--- src/rtl/keypad_scan_pkg.sv ---
// ============================================================================
// Module      : keypad_scan_pkg
// Description : Shared types and decode constants for the 4x4 keypad scanner.
// Revision    : 1.0 - initial release
// ============================================================================
`default_nettype none

package keypad_scan_pkg;

    localparam int KEY_W      = 4;
    localparam int FIFO_DEPTH = 4;

    typedef logic [1:0] state_t;
    localparam state_t ST_IDLE     = 2'd0;
    localparam state_t ST_DEBOUNCE = 2'd1;
    localparam state_t ST_PRESSED  = 2'd2;
    localparam state_t ST_RELEASE  = 2'd3;

    typedef enum logic [1:0] {
        RES_NONE   = 2'd0,
        RES_SINGLE = 2'd1,
        RES_MULTI  = 2'd2
    } result_t;

    // Column drive and row sense share the same MSB-first one-hot encoding
    localparam logic [3:0] C_IDX0 = 4'b1000;
    localparam logic [3:0] C_IDX1 = 4'b0100;
    localparam logic [3:0] C_IDX2 = 4'b0010;
    localparam logic [3:0] C_IDX3 = 4'b0001;

    function automatic logic [1:0] onehot_idx(input logic [3:0] v);
        case (v)
            C_IDX0:  return 2'd0;
            C_IDX1:  return 2'd1;
            C_IDX2:  return 2'd2;
            default: return 2'd3;
        endcase
    endfunction

endpackage

`default_nettype wire

--- src/rtl/keypad_key_fifo.sv ---
// ============================================================================
// Module      : keypad_key_fifo
// Description : Key output buffer; single holding register when DEPTH==1,
//               circular FIFO otherwise. Drops pushes when full, pulses overrun.
// Revision    : 1.0 - initial release
// ============================================================================
`default_nettype none

module keypad_key_fifo
    import keypad_scan_pkg::*;
#(
    parameter int DEPTH = 4
) (
    input  logic             clk,
    input  logic             reset,
    input  logic             i_push,
    input  logic [KEY_W-1:0] i_data,
    input  logic             i_ready,
    output logic [KEY_W-1:0] o_data,
    output logic             o_valid,
    output logic             o_overrun
);

    generate
        if (DEPTH == 1) begin : g_reg
            logic [KEY_W-1:0] r_data;
            logic             r_valid;
            logic             r_ovr;
            logic             w_pop;

            assign w_pop = r_valid & i_ready;

            always_ff @(posedge clk or negedge reset) begin
                if (!reset) begin
                    r_data  <= '0;
                    r_valid <= 1'b0;
                    r_ovr   <= 1'b0;
                end else begin
                    r_ovr <= i_push & r_valid & ~w_pop;
                    if (i_push && (!r_valid || w_pop)) begin
                        r_data  <= i_data;
                        r_valid <= 1'b1;
                    end else if (w_pop) begin
                        r_valid <= 1'b0;
                    end
                end
            end

            assign o_data    = r_data;
            assign o_valid   = r_valid;
            assign o_overrun = r_ovr;
        end else begin : g_fifo
            localparam int PW = $clog2(DEPTH);
            localparam int CW = $clog2(DEPTH + 1);

            logic [KEY_W-1:0] r_mem [DEPTH];
            logic [PW-1:0]    r_rd;
            logic [PW-1:0]    r_wr;
            logic [CW-1:0]    r_count;
            logic [KEY_W-1:0] r_last;
            logic             r_ovr;
            logic             w_full;
            logic             w_pop;
            logic             w_wr_en;

            assign w_full  = (r_count == CW'(DEPTH));
            assign w_pop   = (r_count != '0) & i_ready;
            assign w_wr_en = i_push & (~w_full | w_pop);

            always_ff @(posedge clk or negedge reset) begin
                if (!reset) begin
                    for (int i = 0; i < DEPTH; i++) r_mem[i] <= '0;
                    r_rd    <= '0;
                    r_wr    <= '0;
                    r_count <= '0;
                    r_last  <= '0;
                    r_ovr   <= 1'b0;
                end else begin
                    r_ovr <= i_push & w_full & ~w_pop;
                    if (w_wr_en) begin
                        r_mem[r_wr] <= i_data;
                        r_wr <= (r_wr == PW'(DEPTH - 1)) ? '0 : r_wr + PW'(1);
                    end
                    if (w_pop) begin
                        r_last <= r_mem[r_rd];
                        r_rd   <= (r_rd == PW'(DEPTH - 1)) ? '0 : r_rd + PW'(1);
                    end
                    case ({w_wr_en, w_pop})
                        2'b10:   r_count <= r_count + CW'(1);
                        2'b01:   r_count <= r_count - CW'(1);
                        default: r_count <= r_count;
                    endcase
                end
            end

            // Empty buffer presents the most recently consumed key
            assign o_data    = (r_count != '0) ? r_mem[r_rd] : r_last;
            assign o_valid   = (r_count != '0);
            assign o_overrun = r_ovr;
        end
    endgenerate

endmodule

`default_nettype wire

--- src/rtl/keypad_scan.sv ---
// ============================================================================
// Module      : keypad_scan
// Description : 4x4 keypad scan-round evaluator with press/release debounce.
//               Define KEYPAD_SCAN_FIFO_EN for a 4-deep key FIFO, otherwise a
//               single holding register buffers the output key.
// Revision    : 1.0 - initial release
// ============================================================================
`default_nettype none

module keypad_scan
    import keypad_scan_pkg::*;
#(
    parameter int DEBOUNCE_SCANS = 3
) (
    input  logic             clk,
    input  logic             reset,
    input  logic [3:0]       signal,
    input  logic [3:0]       row,
    output logic [KEY_W-1:0] key_code,
    output logic             key_valid,
    input  logic             key_ready,
    output logic             overrun
);

`ifdef KEYPAD_SCAN_FIFO_EN
    localparam int c_BUF_DEPTH = FIFO_DEPTH;
`else
    localparam int c_BUF_DEPTH = 1;
`endif
    localparam logic [2:0] c_DEB = 3'(DEBOUNCE_SCANS);

    logic             r_acc_hit;
    logic             r_acc_multi;
    logic [KEY_W-1:0] r_acc_code;
    state_t           r_state;
    logic [2:0]       r_cnt;
    logic [KEY_W-1:0] r_cand;

    logic             w_sig_valid;
    logic             w_hit;
    logic             w_eval;
    logic             w_hit_n;
    logic             w_multi_n;
    logic [KEY_W-1:0] w_code;
    logic [KEY_W-1:0] w_code_n;
    result_t          w_result;
    logic [2:0]       w_cnt_inc;
    state_t           w_state_n;
    logic [2:0]       w_cnt_n;
    logic [KEY_W-1:0] w_cand_n;
    logic             w_push;
    logic [KEY_W-1:0] w_push_code;

    assign w_sig_valid = $onehot(signal);
    assign w_hit       = w_sig_valid & (row != 4'b0000);
    assign w_eval      = w_sig_valid & (signal == C_IDX3);
    assign w_code      = {onehot_idx(row), onehot_idx(signal)};

    // Round summary including the current sample, so col3 is evaluated in-edge
    assign w_hit_n   = r_acc_hit | w_hit;
    assign w_multi_n = r_acc_multi | (w_hit & (~$onehot(row) | r_acc_hit));
    assign w_code_n  = (w_hit && !r_acc_hit) ? w_code : r_acc_code;
    assign w_result  = !w_hit_n ? RES_NONE : (w_multi_n ? RES_MULTI : RES_SINGLE);
    assign w_cnt_inc = r_cnt + 3'd1;

    always_ff @(posedge clk or negedge reset) begin
        if (!reset) begin
            r_acc_hit   <= 1'b0;
            r_acc_multi <= 1'b0;
            r_acc_code  <= '0;
        end else if (w_eval) begin
            r_acc_hit   <= 1'b0;
            r_acc_multi <= 1'b0;
            r_acc_code  <= '0;
        end else if (w_sig_valid) begin
            r_acc_hit   <= w_hit_n;
            r_acc_multi <= w_multi_n;
            r_acc_code  <= w_code_n;
        end
    end

    always_comb begin
        w_state_n   = r_state;
        w_cnt_n     = r_cnt;
        w_cand_n    = r_cand;
        w_push      = 1'b0;
        w_push_code = w_code_n;
        if (w_eval) begin
            case (r_state)
                ST_IDLE: begin
                    if (w_result == RES_SINGLE) begin
                        if (DEBOUNCE_SCANS == 1) begin
                            w_push    = 1'b1;
                            w_state_n = ST_PRESSED;
                        end else begin
                            w_cand_n  = w_code_n;
                            w_cnt_n   = 3'd1;
                            w_state_n = ST_DEBOUNCE;
                        end
                    end
                end
                ST_DEBOUNCE: begin
                    if (w_result == RES_SINGLE && w_code_n == r_cand) begin
                        w_cnt_n = w_cnt_inc;
                        if (w_cnt_inc == c_DEB) begin
                            w_push      = 1'b1;
                            w_push_code = r_cand;
                            w_state_n   = ST_PRESSED;
                        end
                    end else begin
                        w_state_n = ST_IDLE;
                    end
                end
                ST_PRESSED: begin
                    if (w_result == RES_NONE) begin
                        if (DEBOUNCE_SCANS == 1) begin
                            w_state_n = ST_IDLE;
                        end else begin
                            w_cnt_n   = 3'd1;
                            w_state_n = ST_RELEASE;
                        end
                    end
                end
                default: begin
                    if (w_result == RES_NONE) begin
                        w_cnt_n = w_cnt_inc;
                        if (w_cnt_inc == c_DEB) w_state_n = ST_IDLE;
                    end else begin
                        w_state_n = ST_PRESSED;
                    end
                end
            endcase
        end
    end

    always_ff @(posedge clk or negedge reset) begin
        if (!reset) begin
            r_state <= ST_IDLE;
            r_cnt   <= 3'd0;
            r_cand  <= '0;
        end else begin
            r_state <= w_state_n;
            r_cnt   <= w_cnt_n;
            r_cand  <= w_cand_n;
        end
    end

    keypad_key_fifo #(
        .DEPTH(c_BUF_DEPTH)
    ) u_buf (
        .clk      (clk),
        .reset    (reset),
        .i_push   (w_push),
        .i_data   (w_push_code),
        .i_ready  (key_ready),
        .o_data   (key_code),
        .o_valid  (key_valid),
        .o_overrun(overrun)
    );

endmodule

`default_nettype wire

--- config.mk ---
export PLATFORM = asap7
export DESIGN_NAME = keypad_scan
export DESIGN_NICKNAME = d
export VERILOG_FILES = /design/src/rtl/keypad_scan_pkg.sv /design/src/rtl/keypad_key_fifo.sv /design/src/rtl/keypad_scan.sv
export SDC_FILE = /design/constraint.sdc
export NUM_CORES = 1
export LEC_CHECK = 0
export BUFFER_PORTS_ARGS = -buffer_cell BUFx2_ASAP7_75t_R
export CORE_MARGIN = 0.75
export CORE_UTILIZATION = 60
export CORNER = BC
export DETAILED_ROUTE_END_ITERATION = 8
export GPL_TIMING_DRIVEN = 0
export PLACE_DENSITY = 0.89
export RECOVER_POWER = 100
export SYNTH_ARGS = -nofsm -noshare
export SYNTH_HDL_FRONTEND = slang
export SYNTH_SLANG_ARGS = --single-unit
--- constraint.sdc ---
# times in ps, capacitances in fF
create_clock -name clk -period 390 [get_ports clk]
set_input_delay 39 -clock clk [delete_from_list [all_inputs] [get_ports clk]]
set_output_delay 39 -clock clk [all_outputs]
set_load 10 [all_outputs]
# == Word-level counts from Yosys, hierarchy flattened ==
# Cells that the tools add are included.
# totals
regBits,21
latchBits,0
ramBits,0
rom_bits,0
inputBits,11
out_inout_bits,6
elab_cells,94
memories,0
# classes
n_addsub,7
n_mul,0
div_mod_pow,0
order_cmp,0
eq_ne,19
shifts,0
mux,33
bitwise_logic,11
n_reduce_logical,15
# op_table
op,n
4-bit two-way mux,7
2-bit one-hot mux with 3 select lines,3
2-bit two-way mux,8
3-bit two-way mux,4
1-bit two-way mux,10
5-bit AND reduction,2
3-bit one-hot mux with 3 select lines,1
1-bit by 1-bit adder with 2-bit output,4
"4-bit by 2-bit == test with 1-bit output, second input constant",2
"4-bit by 3-bit == test with 1-bit output, second input constant",2
"4-bit == test, second input constant",2
2-bit by 2-bit adder with 3-bit output,2
1-bit bitwise AND,6
"3-bit by 1-bit == test with 1-bit output, second input constant",2
"2-bit inequality test, second input constant",3
"5-bit by 2-bit inequality test with 1-bit output, second input constant",1
"2-bit by 1-bit == test with 1-bit output, second input constant",2
"4-bit by 1-bit == test with 1-bit output, second input constant",1
4-bit == test,1
2-bit zero test,2
2-bit nonzero test,2
4-bit nonzero test,1
"3-bit by 1-bit adder with 3-bit output, second input constant",1
"3-bit by 2-bit == test with 1-bit output, second input constant",1
other kinds (9),15

# == Depth between registers and ports, before layout ==
# Gate-level depths: netlist of the first run.
# logic_depth
word_depth,16
mapped_depth,10
ltp_nobuf,8

# == By module ==
# Synthesis of the first run repeated with hierarchy kept, for this count alone.
# unflattened
cells_unflattened,135
area_unflattened_um2,19.289
# by_module_without_submodules
module,instances,cells_per_inst,area_per_inst_um2,seq_area_each_um2
keypad_scan,1,110,15.426,5.686
keypad_key_fifo,1,25,3.864,2.274

# == Worst setup path after synthesis of the first run ==
# Ideal clock, no wire load.
# synth_timing
kind,input -> register
from,in row[0]
to,reg r_state[0]
setup_ps,14.7
arrival_ps,235.7
t_required_ps,375.3
slack_ps,139.6
stages,9
n_path_buf,1
path_cell_list,OR4x1 -> AND2x4 -> AND4x2 -> AO21x2 -> XNOR2x2 -> AND4x2 -> BUFx6f -> OA31x2 -> OA21x2
# synth_between
elab_chain_len,13
elab_cells_between_ends,30
cone_classes,add/sub (2); eq/ne (10); mux (7); bitwise (6); reduce/logical (5)
# synth_lines
item,line_no,text
from (decl),keypad_scan.sv:18,"input logic [3:0] row,"
1-bit by 1-bit adder with 2-bit output (implied by the code),keypad_scan.sv:61,assign w_multi_n = r_acc_multi | (w_hit & (~$onehot(row) | r_acc_hit));
2-bit by 2-bit adder with 3-bit output (implied by the code),keypad_scan.sv:61,
3-bit by 1-bit == test with 1-bit output,keypad_scan.sv:61,
1-bit inverter,keypad_scan.sv:61,
1-bit bitwise OR,keypad_scan.sv:61,
1-bit bitwise AND,keypad_scan.sv:61,
1-bit bitwise OR,keypad_scan.sv:61,
2-bit two-way mux (2 in a row),keypad_scan.sv:63,assign w_result = !w_hit_n ? RES_NONE : (w_multi_n ? RES_MULTI : RES_SINGLE);
2-bit by 1-bit == test with 1-bit output,"keypad_scan.sv:91, keypad_scan.sv:103",
1-bit logical AND,keypad_scan.sv:103,if (w_result == RES_SINGLE && w_code_n == r_cand) begin
3-bit inequality test (no line) / 2-bit two-way mux (equally long branches),-,
5-bit AND reduction (no line) / 2-bit one-hot mux with 3 select lines (equally long branches),-,
to (signal assigned),keypad_scan.sv:142,r_state <= w_state_n;
to (decl),keypad_scan.sv:35,state_t r_state;
# Parallel ways exist; a longest one is shown, timed or not.
# A chain may end at the register's enable or synchronous reset.

# == Worst setup path after layout of the first run ==
# layout_timing
from,in signal[3]
to,reg r_state[0]
# layout_between
elab_chain_len,12
elab_cells_between_ends,29
cone_classes,add/sub (2); eq/ne (11); mux (7); bitwise (5); reduce/logical (4)
# layout_lines
item,line_no,text
from (decl),keypad_scan.sv:17,"input logic [3:0] signal,"
1-bit by 1-bit adder with 2-bit output (implied by the code),keypad_scan.sv:54,assign w_sig_valid = $onehot(signal);
2-bit by 2-bit adder with 3-bit output (implied by the code),keypad_scan.sv:54,
3-bit by 1-bit == test with 1-bit output,keypad_scan.sv:54,
1-bit bitwise AND,keypad_scan.sv:55,assign w_hit = w_sig_valid & (row != 4'b0000);
1-bit bitwise AND,keypad_scan.sv:61,
1-bit bitwise OR,keypad_scan.sv:61,
2-bit two-way mux (2 in a row),keypad_scan.sv:63,
2-bit by 1-bit == test with 1-bit output,"keypad_scan.sv:91, keypad_scan.sv:103",
1-bit logical AND,keypad_scan.sv:103,
3-bit inequality test (no line) / 2-bit two-way mux (equally long branches),-,
5-bit AND reduction (no line) / 2-bit one-hot mux with 3 select lines (equally long branches),-,
# Parallel ways exist; a longest one is shown, timed or not.

==> results of run 1 <==
-- worst paths after layout --
kind                               start              end  slack, ps  cells past startpoint
max reg2reg                    r_acc_hit       r_state[0]        128                      8
min reg2reg                r_acc_code[1]    r_acc_code[1]         39                      1
min in group clk               key_ready    u_buf.o_valid         23                      3
max                            signal[3]       r_state[0]        109                     11
min                                reset  u_buf.o_data[3]          9                      1
max in group asynchronous          reset        r_acc_hit        367                      1
-- cells by family after synthesis --
| family | Yosys count |
|---|---|
| other cells | 1 |
| compound gates | 44 |
| simple gates | 55 |
| flops | 21 |
| xor+xnor | 7 |
| buf+inv | 29 |
-- worst max-delay path: cells and delay by family --
kind | cells | cell delay [ps]
AND/OR/NAND/NOR | 2 | 61
AO/OA/AOI/OAI | 5 | 104
XOR/XNOR | 1 | 18
buffers and inverters | 3 | 78
-- sequential cells by signal (all words and copies together) (netlist names) --
register         cells
r_cnt                3
r_acc_multi          1
u_buf.o_data         4
r_state              2
u_buf.o_overrun      1
r_acc_hit            1
r_cand               4
u_buf.o_valid        1
r_acc_code           4
-- synthesized netlist by cell type, types with 2 or more instances --
cell and count:
OAI21x1 5, INVx1 24, OAI22x1 3, NOR2x1 8, OA211x2 3, AND4x2 2
AND3x1 6, AND5x1 5, OA31x2 3, AO21x1 7, AND4x1 3, OR4x1 3
NAND2x1 10, OR2x2 3, DFFASRHQNx1 21, OA21x2 11, XOR2x2 2, AOI21x1 7
XOR2x1 3, AND2x2 5, BUFx2 2, XNOR2x2 2, OR3x1 3
-- metal layers --
metal / vias up / part of all wire
M5: 0 / 0.017
M7: - / 0
M2: 818 / 0.36
M3: 66 / 0.54
M6: 0 / 0
M4: 4 / 0.076
M1: 599 / -
-- stage by stage --
stage | worst slack [ps] | instance area (um^2) | std cells
detailed placement | 112 | 25.0 | 237
global placement | 112 | 25.0 | 237
CTS | 149 | 25.4 | 241
floorplan | 140 | 22.5 | 177
finish | 109 | 24.9 | 241
global route | 104 | 24.9 | 241
-- where the power goes --
group / leakage, nW / internal, W / switching (W)
clock: 0.359 / 0.0000279 / 0.0000261
sequential: 2.44 / 0.0000995 / 0.0000209
combinational: 10.7 / 0.0000713 / 0.0000719
total: 13.5 / 0.000199 / 0.000119
-- area by class of cell --
class                           count  area share
Timing Repair Buffer               16      0.0468
Inverter                           24      0.0422
Clock buffer                        4      0.0181
Sequential cell                    21       0.320
Multi-Input combinational cell    106       0.468
Tap cell                           44      0.0515
Tie cell                           21      0.0369
Buffer                              5      0.0164
-- cell usage in the layout, fill, tap and decap left out --
cell type,synthesis,final
AND3x1,6,7
AO221x1,1,1
AO32x1,1,1
XNOR2x2,2,2
OR4x1,3,3
OR3x1,3,3
AND4x2,2,1
TIEHIx1,1,21
AND4x1,3,4
DFFASRHQNx1,21,21
AND2x2,5,6
OR3x2,1,1
NAND3x1,1,1
OA22x2,1,1
OAI22x1,3,3
BUFx12,0,1
NAND2x1,10,11
NOR2x1,8,8
AND5x1,5,5
BUFx5,1,1
AO22x1,0,1
AO21x2,1,1
AOI21x1,7,7
NOR3x1,1,1
BUFx2,2,23
OR2x2,3,3
OAI21x1,5,5
XOR2x1,3,3
OR2x4,1,1
XOR2x2,2,2
INVx1,24,24
OA211x2,3,3
OA31x2,3,3
OA21x2,11,11
AO21x1,7,7
==> impl_results.md, run 1 <==
- HPWL Detailed: 282 um
- Largest stage delay on the critical path: 31 ps
- Final-report hold violation count: 0
- # Max-Cap Violations: 0
- FMAX: 3550 MHz
- Total Power: 0.000318 W
- Gr busiest metal: M3
- Final Cycle Share: 0.722
- Full die area: 56.4 um^2
- Largest family of logic cells by synthesized area: simple AND/OR/NAND/NOR gates
- Relative slew slack: 0.792
- I/O pins: 17
- Via count: 1487
- First-pass GRT wire length: 608 um
- Clock Tree Buf Depth: 2
- Min-Delay Path Class: in -> async
- CTS Hold Buffers Added: 0
- Syn Inst Count: 157
- Peak supply drop: 0.00432 V
- FILL cells: 200
- Max-slew violations: 0
- Crit-path slowest cell: BUFx2
- Global Route M4 Usage: 0.0169
- Largest net degree at the start of global routing: 22
- Simple-gate share of the synthesized area: 0.255
- RD Place Congestion: 0.507
- CTS Buf Count: 3
- Req. time, crit path: 413 ps
- GRT Util Overall: 0.0830
- M3 Use GR: 0.182
- DR iter-0 viols: 31
- Critical Path Start Type: primary input
- Util after Layout: 0.699
- WL final: 354 um
- Leakage power: 13.5 nW
- Compound-gate portion of the synthesized area: 0.242
- Worst Tran Pin Value: 66.6 ps
- Synth unique cells: 39
- Share of layout cells above drive strength 1: 0.305
- TritonRoute pass-1 iters: 3
- Kind of critical path: in -> reg
- Vias in the first global route: 1449
- Top FF cell, synth: DFFASRHQNx1
- Antenna cells: 0
- Initial Utilization: 0.608
- Row count: 22
- Core area: 35.6 um^2
- Cell area after synthesis: 21.7 um^2
- Post-CTS setup buffer count: 0
- Post-synth top area share: 0.368
- CTS resizes: 0
- Reg clk slew, reported paths: 27 ps
- Detail Route M4 WL: 27 um
- Post-DRT Antenna Nets: 0
- Sequential-to-total area share from yosys stat: 0.368
- Area grow syn2layout: 15.0%
- Period minus WS final: 281 ps
- Synth warnings: 1
- Wl on M2: 128 um
- Largest area contributor in the netlist: DFFASRHQNx1
- TritonCTS clock tree: built
- Clock Sink Count: 21
- Root Buffer: BUFx2
- Die span in x: 7.51 um
- Post-synthesis async set-or-reset flop share: 1.00
- Status: finished, final reports clean
- WL per Instance: 1.47 um
- M3 WL post-DR: 191 um
- Crit path cell chain: BUFx2 -> XOR2x1 -> AO22x1 -> BUFx2 -> AND3x1 -> OA21x2 -> OA211x2 -> AND4x1 -> BUFx2 -> OA31x2 -> OA21x2
- Xor and xnor area share after synthesis: 0.0539
- Fin Hold WS: 8.75 ps
- Clk_skew: 2.80 ps
- Total grt overflow: 0
- Power per cell area: 12800 mW/mm^2
- Crit. End Element: flip-flop
- DRC viols: 0
- Number of synthesized register bits: 21
- # setup viols final: 0
- I/O Buffers: 16
- Routed vias/inst: 6.17
- Setup TNS: 0 ps
- Clk Latency, worst-skew pair: 35 ps
- Fin nets: 209
- CP Max Fanout: 10
- Adder-Cell Fraction of Synth Area: 0
- Top cells by area, synth: DFFASRHQNx1 37%, OA21x2 5.2%, INVx1 4.8%
- WP data arrival: 305 ps
- Die height: 7.51 um
- M2 usage: 0.175
- Crit-path most repeated cell: BUFx2
- Sequential standard cell area: 7.96 um^2
- Avg Cell Area, Syn: 0.138 um^2
- Multi-input logic area: 11.7 um^2
- Unrepaired setup endpoints after global routing: no
- CTS H-tree depth: 1
Power figures use the tool's default switching activity.
==> inputs of run 2 (changes only) <==
CORE_UTILIZATION = 59   (was 60)
PLACE_DENSITY = 0.88   (was 0.89)
clock period = 290 ps   (was 390 ps; I/O delays follow)
==> run 2 against run 1 <==
  * Core utilization is 0.67 points lower
  * Cell area hardly changed
  * Largest cell class unchanged
  * Final cell count is 0.41% higher
  * Clock skew is 0.16 ps lower
  * Largest power group unchanged
  * Count of clock-buffer cells in the layout stayed put
==> impl_results.md, run 2 (synthesis results as in run 1) <==
- Clock Power Share: 0.125 (was 0.170)
- Kind of critical path: in -> reg (unchanged)
- Util after Layout: 0.693 (was 0.699)
- Sw Ratio: 0.385 (was 0.375)
- Max-slew violations: 0 (unchanged)
- Root Buffer: BUFx2 (unchanged)
- Period minus WS final: 259 ps
- Worst Tran Pin Value: 70.9 ps (was 66.6 ps)
- Req. time, crit path: 312 ps (was 413 ps)
- Setup TNS: 0 ps (unchanged)
- Net switching power: 0.000156 W (was 0.000119 W)
- GRT Util Overall: 0.0794 (was 0.0830)
- Final Cycle Share: 0.893
- Internal Pwr Total: 0.000249 W (was 0.000199 W)
- Worst R2R Setup Slack: 43 ps (was 128 ps)
- Initial Utilization: 0.603 (was 0.608)
- Share of layout cells above drive strength 1: 0.308 (was 0.305)
- Post-DRT Antenna Nets: 0 (unchanged)
- CP Max Fanout: 10 (unchanged)
- FMAX: 3860 MHz
- Crit path cell chain: BUFx2 -> XOR2x1 -> AO22x1 -> BUFx2 -> AND3x1 -> OA21x2 -> OA211x2 -> AND4x1 -> BUFx6f -> OA31x2 -> OA21x2 (was BUFx2 -> XOR2x1 -> AO22x1 -> BUFx2 -> AND3x1 -> OA21x2 -> OA211x2 -> AND4x1 -> BUFx2 -> OA31x2 -> OA21x2)
- Non-filler cells, final: 242 (was 241)
- Status: finished, final reports clean (unchanged)
- Crit. End Element: flip-flop (unchanged)
- I/O pins: 17 (unchanged)
- # Max-Cap Violations: 0 (unchanged)
- Clock Tree Buf Depth: 2 (unchanged)
- Via count: 1489 (was 1487)
- Clock Sink Count: 21 (unchanged)
- Core area: 35.9 um^2 (was 35.6 um^2)
- Largest net degree at the start of global routing: 22 (unchanged)
- Relative slew slack: 0.778 (was 0.792)
- WL final: 344 um (was 354 um)
- Die span in x: 7.56 um (was 7.51 um)
- Reg clk slew, reported paths: 25 ps (was 27 ps)
- CTS H-tree depth: 1 (unchanged)
- Min-Delay Path Class: in -> async (unchanged)
- Unrepaired setup endpoints after global routing: no (unchanged)
- Worst path bufs/invs: 3 (unchanged)
- FILL cells: 202 (was 200)
- First-pass GRT wire length: 599 um (was 608 um)
- Row count: 22 (unchanged)
- Fin nets: 210 (was 209)
- CP startpoint: signal[3] (unchanged)
- Clk Latency, worst-skew pair: 34 ps (was 35 ps)
- Die height: 7.56 um (was 7.51 um)
- Clk_skew: 2.64 ps (was 2.80 ps)
- Final-report hold violation count: 0 (unchanged)
- # setup viols final: 0 (unchanged)
- WL per Instance: 1.42 um (was 1.47 um)
- Vias in the first global route: 1461 (was 1449)
- Dpl cells: 237 (unchanged)
- WP data arrival: 281 ps (was 305 ps)
- I/O Buffers: 16 (unchanged)
- Logic pwr share: 0.476 (was 0.451)
- HPWL Detailed: 279 um (was 282 um)
- Largest stage delay on the critical path: 33 ps (was 31 ps)
- Power per cell area: 16300 mW/mm^2 (was 12800 mW/mm^2)
- Sequential Power Share: 0.399 (was 0.379)
- Critical Path Start Type: primary input (unchanged)
- DR iter-0 viols: 53 (was 31)
- CTS Buf Count: 3 (unchanged)
- Total grt overflow: 0 (unchanged)
- CTS Hold Buffers Added: 0 (unchanged)
- Post-CTS setup buffer count: 0 (unchanged)
- Leakage power: 13.5 nW (about the same)
- Largest delay share family, worst path: compound AO/OA/AOI/OAI gates (unchanged)
- TritonCTS clock tree: built (unchanged)
- Most frequent cells in the layout: 24 x INVx1, 24 x BUFx2, 21 x DFFASRHQNx1, 21 x TIEHIx1 (was 24 x INVx1, 23 x BUFx2, 21 x DFFASRHQNx1, 21 x TIEHIx1)
- Crit Reg-Reg Startpoint: r_acc_hit (unchanged)
- RD Place Congestion: 0.504 (was 0.507)
- Peak supply drop: 0.00437 V (was 0.00432 V)
- Area grow syn2layout: 15.0% (about the same)
- Full die area: 57.1 um^2 (was 56.4 um^2)
- CTS resizes: 0 (unchanged)
- Crit-path slowest cell: AND4x1 (was BUFx2)
- Antenna cells: 0 (unchanged)
- DRC viols: 0 (unchanged)
- TritonRoute pass-1 iters: 2 (was 3)
- Routed vias/inst: 6.15 (was 6.17)
run 2: changes by cell type in the layout (fill, tap and decap cells not counted), sizes merged:
cell | before | now
BUF | 25 | 26
run 2: worst reg2reg max path, stage by stage (launching register included):
cell	delay (ps)
DFFASRHQNx1	52
AND2x2	27
NAND2x1	19
AO21x2	27
XNOR2x2	23
AND4x1	32
BUFx6f	22
OA31x2	20
OA21x2	15
run 2: path summary, 6_finish.rpt:
check | to | cells after the start
worst max-delay path | r_state[0] | 11
worst min-delay path | r_cnt[2] | 2
worst max register to register | r_state[0] | 8
worst min register to register | r_acc_code[3] | 1
max in group asynchronous | r_cnt[0] | 2
min in group clk | u_buf.o_valid | 3
run 2: stage by stage:
stage,hold WS [ps],cell area (um^2),setup slack (ps),total power [W]
after floorplan,12.1,22.5,49.6,0.000336
after global placement,38.6,25.0,21.8,0.000356
after detailed placement,38.8,25.0,22.0,0.000360
after CTS,0.638,25.3,52.8,0.000409
after global routing,9.94,24.9,26.8,0.000420
final,10.1,24.9,31.1,0.000405
run 2: layer usage:
layer,vias up,global-route usage,routed length [um]
M1,598,-,-
M2,818,0.169,129
M3,69,0.176,184
M4,4,0.0146,24
M5,0,0.0232,5
M6,0,0,0
M7,-,0,0
run 2: cell type report:
class,instances,area [um^2],share of cell area
Clock buffer,4,0.292,0.0117
Inverter,24,1.05,0.0422
Tie cell,21,0.919,0.0369
Timing Repair Buffer,17,1.24,0.0498
Tap cell,44,1.28,0.0516
Buffer,5,0.481,0.0193
Sequential cell,21,7.96,0.320
Multi-Input combinational cell,106,11.7,0.469
run 2: power groups by stage:
stage / combinational, W / sequential [W] / clock [W]
finish: 0.000193 / 0.000162 / 0.0000507
global placement: 0.000192 / 0.000164 / 0
detailed placement: 0.000196 / 0.000165 / 0
global route: 0.000202 / 0.000163 / 0.0000553
CTS: 0.000196 / 0.000162 / 0.0000512
floorplan: 0.000175 / 0.000161 / 0
==> inputs of run 3 (changes only) <==
GPL_TIMING_DRIVEN = not set   (was 0)
==> run 3 against run 2 <==
  * Worst hold slack improved by 0.97 ps
  * Clock power increased by 41%
  * Sequential share of layout area increased by 0.19 points
  * Power increased by 4.4%
  * Register-to-register slack got worse by 4 ps
  * Critical path depth decreased by 2
  * Critical path type unchanged
  * Die area unchanged
==> impl_results.md, run 3 (synthesis results as in run 1) <==
- Status: finished, final reports clean (unchanged)
- CP Max Fanout: 13 (was 10)
- Area grow syn2layout: 14.3% (was 15.0%)
- Final Cycle Share: 0.893 (about the same)
- Net switching power: 0.000159 W (was 0.000156 W)
- FILL cells: 191 (was 202)
- WL per Instance: 1.47 um (was 1.42 um)
- Row count: 22 (unchanged)
- Internal Pwr Total: 0.000264 W (was 0.000249 W)
- HPWL Detailed: 273 um (was 279 um)
- Reg clk slew, reported paths: 28 ps (was 25 ps)
- Fin nets: 207 (was 210)
- DR iter-0 viols: 18 (was 53)
- Initial Utilization: 0.603 (unchanged)
- CTS Buf Count: 3 (unchanged)
- Crit. End Element: flip-flop (unchanged)
- DRC viols: 0 (unchanged)
- Clock Tree Buf Depth: 2 (unchanged)
- Clock Sink Count: 21 (unchanged)
- I/O pins: 17 (unchanged)
- Full die area: 57.1 um^2 (unchanged)
- CTS H-tree depth: 1 (unchanged)
- Share of layout cells above drive strength 1: 0.297 (was 0.308)
- # Max-Cap Violations: 0 (unchanged)
- Via count: 1491 (was 1489)
- Routed vias/inst: 6.24 (was 6.15)
- FMAX: 3860 MHz (about the same)
- First-pass GRT wire length: 590 um (was 599 um)
- CP startpoint: signal[1] (was signal[3])
- Core area: 35.9 um^2 (unchanged)
- Vias in the first global route: 1415 (was 1461)
- M3 WL post-DR: 187 um (was 184 um)
- Final-report hold violation count: 0 (unchanged)
- Power per cell area: 17100 mW/mm^2 (was 16300 mW/mm^2)
- Commonest non-fill, non-tap cell in the layout: INVx1
- Peak supply drop: 0.00490 V (was 0.00437 V)
- Min-Delay Path Class: in -> async (unchanged)
- Detail Route M4 WL: 22 um (was 24 um)
- Root Buffer: BUFx2 (unchanged)
- Crit Reg-Reg Startpoint: r_acc_hit (unchanged)
- Antenna cells: 0 (unchanged)
- # setup viols final: 0 (unchanged)
- Period minus WS final: 259 ps (about the same)
- Kind of critical path: in -> reg (unchanged)
- Post-CTS setup buffer count: 0 (unchanged)
- Clk_skew: 3.50 ps (was 2.64 ps)
- I/O Buffers: 16 (unchanged)
- Total Power: 0.000423 W (was 0.000405 W)
- Dpl cells: 234 (was 237)
- WL final: 351 um (was 344 um)
- GRT Util Overall: 0.0780 (was 0.0794)
- Die span in x: 7.56 um (unchanged)
- Clock Power Share: 0.170 (was 0.125)
- Most frequent cells in the layout: 24 x INVx1, 21 x DFFASRHQNx1, 21 x TIEHIx1, 20 x BUFx2 (was 24 x INVx1, 24 x BUFx2, 21 x DFFASRHQNx1, 21 x TIEHIx1)
- Critical Path Start Type: primary input (unchanged)
- Relative slew slack: 0.761 (was 0.778)
- Sequential Power Share: 0.400 (was 0.399)
- Unrepaired setup endpoints after global routing: no (unchanged)
- Max-slew violations: 0 (unchanged)
- Setup TNS: 0 ps (unchanged)
- Die height: 7.56 um (unchanged)
- TritonCTS clock tree: built (unchanged)
- Wl on M2: 137 um (was 129 um)
- RD Place Congestion: 0.500 (was 0.504)
- WP data arrival: 280 ps (was 281 ps)
- Leakage power: 13.2 nW (was 13.5 nW)
- Post-DRT Antenna Nets: 0 (unchanged)
- TritonRoute pass-1 iters: 2 (unchanged)
- Req. time, crit path: 312 ps (about the same)
- Largest net degree at the start of global routing: 22 (unchanged)
- Sw Ratio: 0.375 (was 0.385)
- Logic pwr share: 0.430 (was 0.476)
- Total grt overflow: 0 (unchanged)
- Worst Tran Pin Value: 76.4 ps (was 70.9 ps)
- Clk Latency, worst-skew pair: 35 ps (was 34 ps)
- Fin Hold WS: 11.1 ps (was 10.1 ps)
- Non-filler cells, final: 239 (was 242)
-- run 3: cell types whose count changed in the layout (fill, tap and decap cells not counted), sizes merged --
cell	before	now
BUF	26	23
-- run 3: path summary, 6_finish.rpt --
kind                              endpoint  slack [ps]  cells after the start
max in group asynchronous        r_cand[3]         263                      2
setup reg to reg                  r_cnt[0]          39                      7
hold reg to reg            u_buf.o_data[1]          40                      1
min in group clk             u_buf.o_valid          14                      3
setup / recovery                  r_cnt[0]          31                      9
hold / removal               r_acc_code[2]          11                      2
-- run 3: power groups by stage --
| stage | Clock [W] | Combinational [W] | Sequential (W) |
|---|---|---|---|
| floorplan | 0 | 0.000175 | 0.000161 |
| global placement | 0 | 0.000179 | 0.000171 |
| detailed placement | 0 | 0.000182 | 0.000172 |
| CTS | 0.0000723 | 0.000183 | 0.000170 |
| global route | 0.0000750 | 0.000189 | 0.000172 |
| finish | 0.0000717 | 0.000182 | 0.000169 |
-- run 3: layout make-up --
type | count | area, um^2 | area share
clock buffers | 4 | 0.452 | 0.0183
inverters | 24 | 1.05 | 0.0424
multi-input cells | 106 | 11.7 | 0.471
flip-flops and latches | 21 | 7.96 | 0.322
well taps | 44 | 1.28 | 0.0519
tie cells | 21 | 0.919 | 0.0371
repair buffers | 19 | 1.41 | 0.0572
-- run 3: metal layers --
| layer | global-route usage | share of wire |
|---|---|---|
| M2 | 0.171 | 0.39 |
| M3 | 0.175 | 0.53 |
| M4 | 0.0153 | 0.063 |
| M5 | 0.0139 | 0.0085 |
| M6 | 0 | 0 |
| M7 | 0 | 0 |
-- run 3: worst max-delay path, cell delays in order --
cell and delay [ps]:
BUFx2 17, XOR2x1 19, AO22x1 40, NAND2x1 31, AO21x1 28, XNOR2x2 25, AND4x2 43, OA31x2 28
OA22x2 17
-- run 3: metrics by stage --
step	worst slack, ps	instance area (um^2)	utilization
after floorplan	49.6	22.5	-
after global placement	23.7	24.5	0.681
after detailed placement	20.2	24.5	0.681
after CTS	50.5	25.0	0.696
after global routing	24.5	24.7	0.689
final	31.1	24.7	0.689
-- run 3: timing repair --
item / in CTS / in global routing
hold endpoints to repair: 1 / 0
resized for setup: 0 / 0
hold buffers: 1 / 0
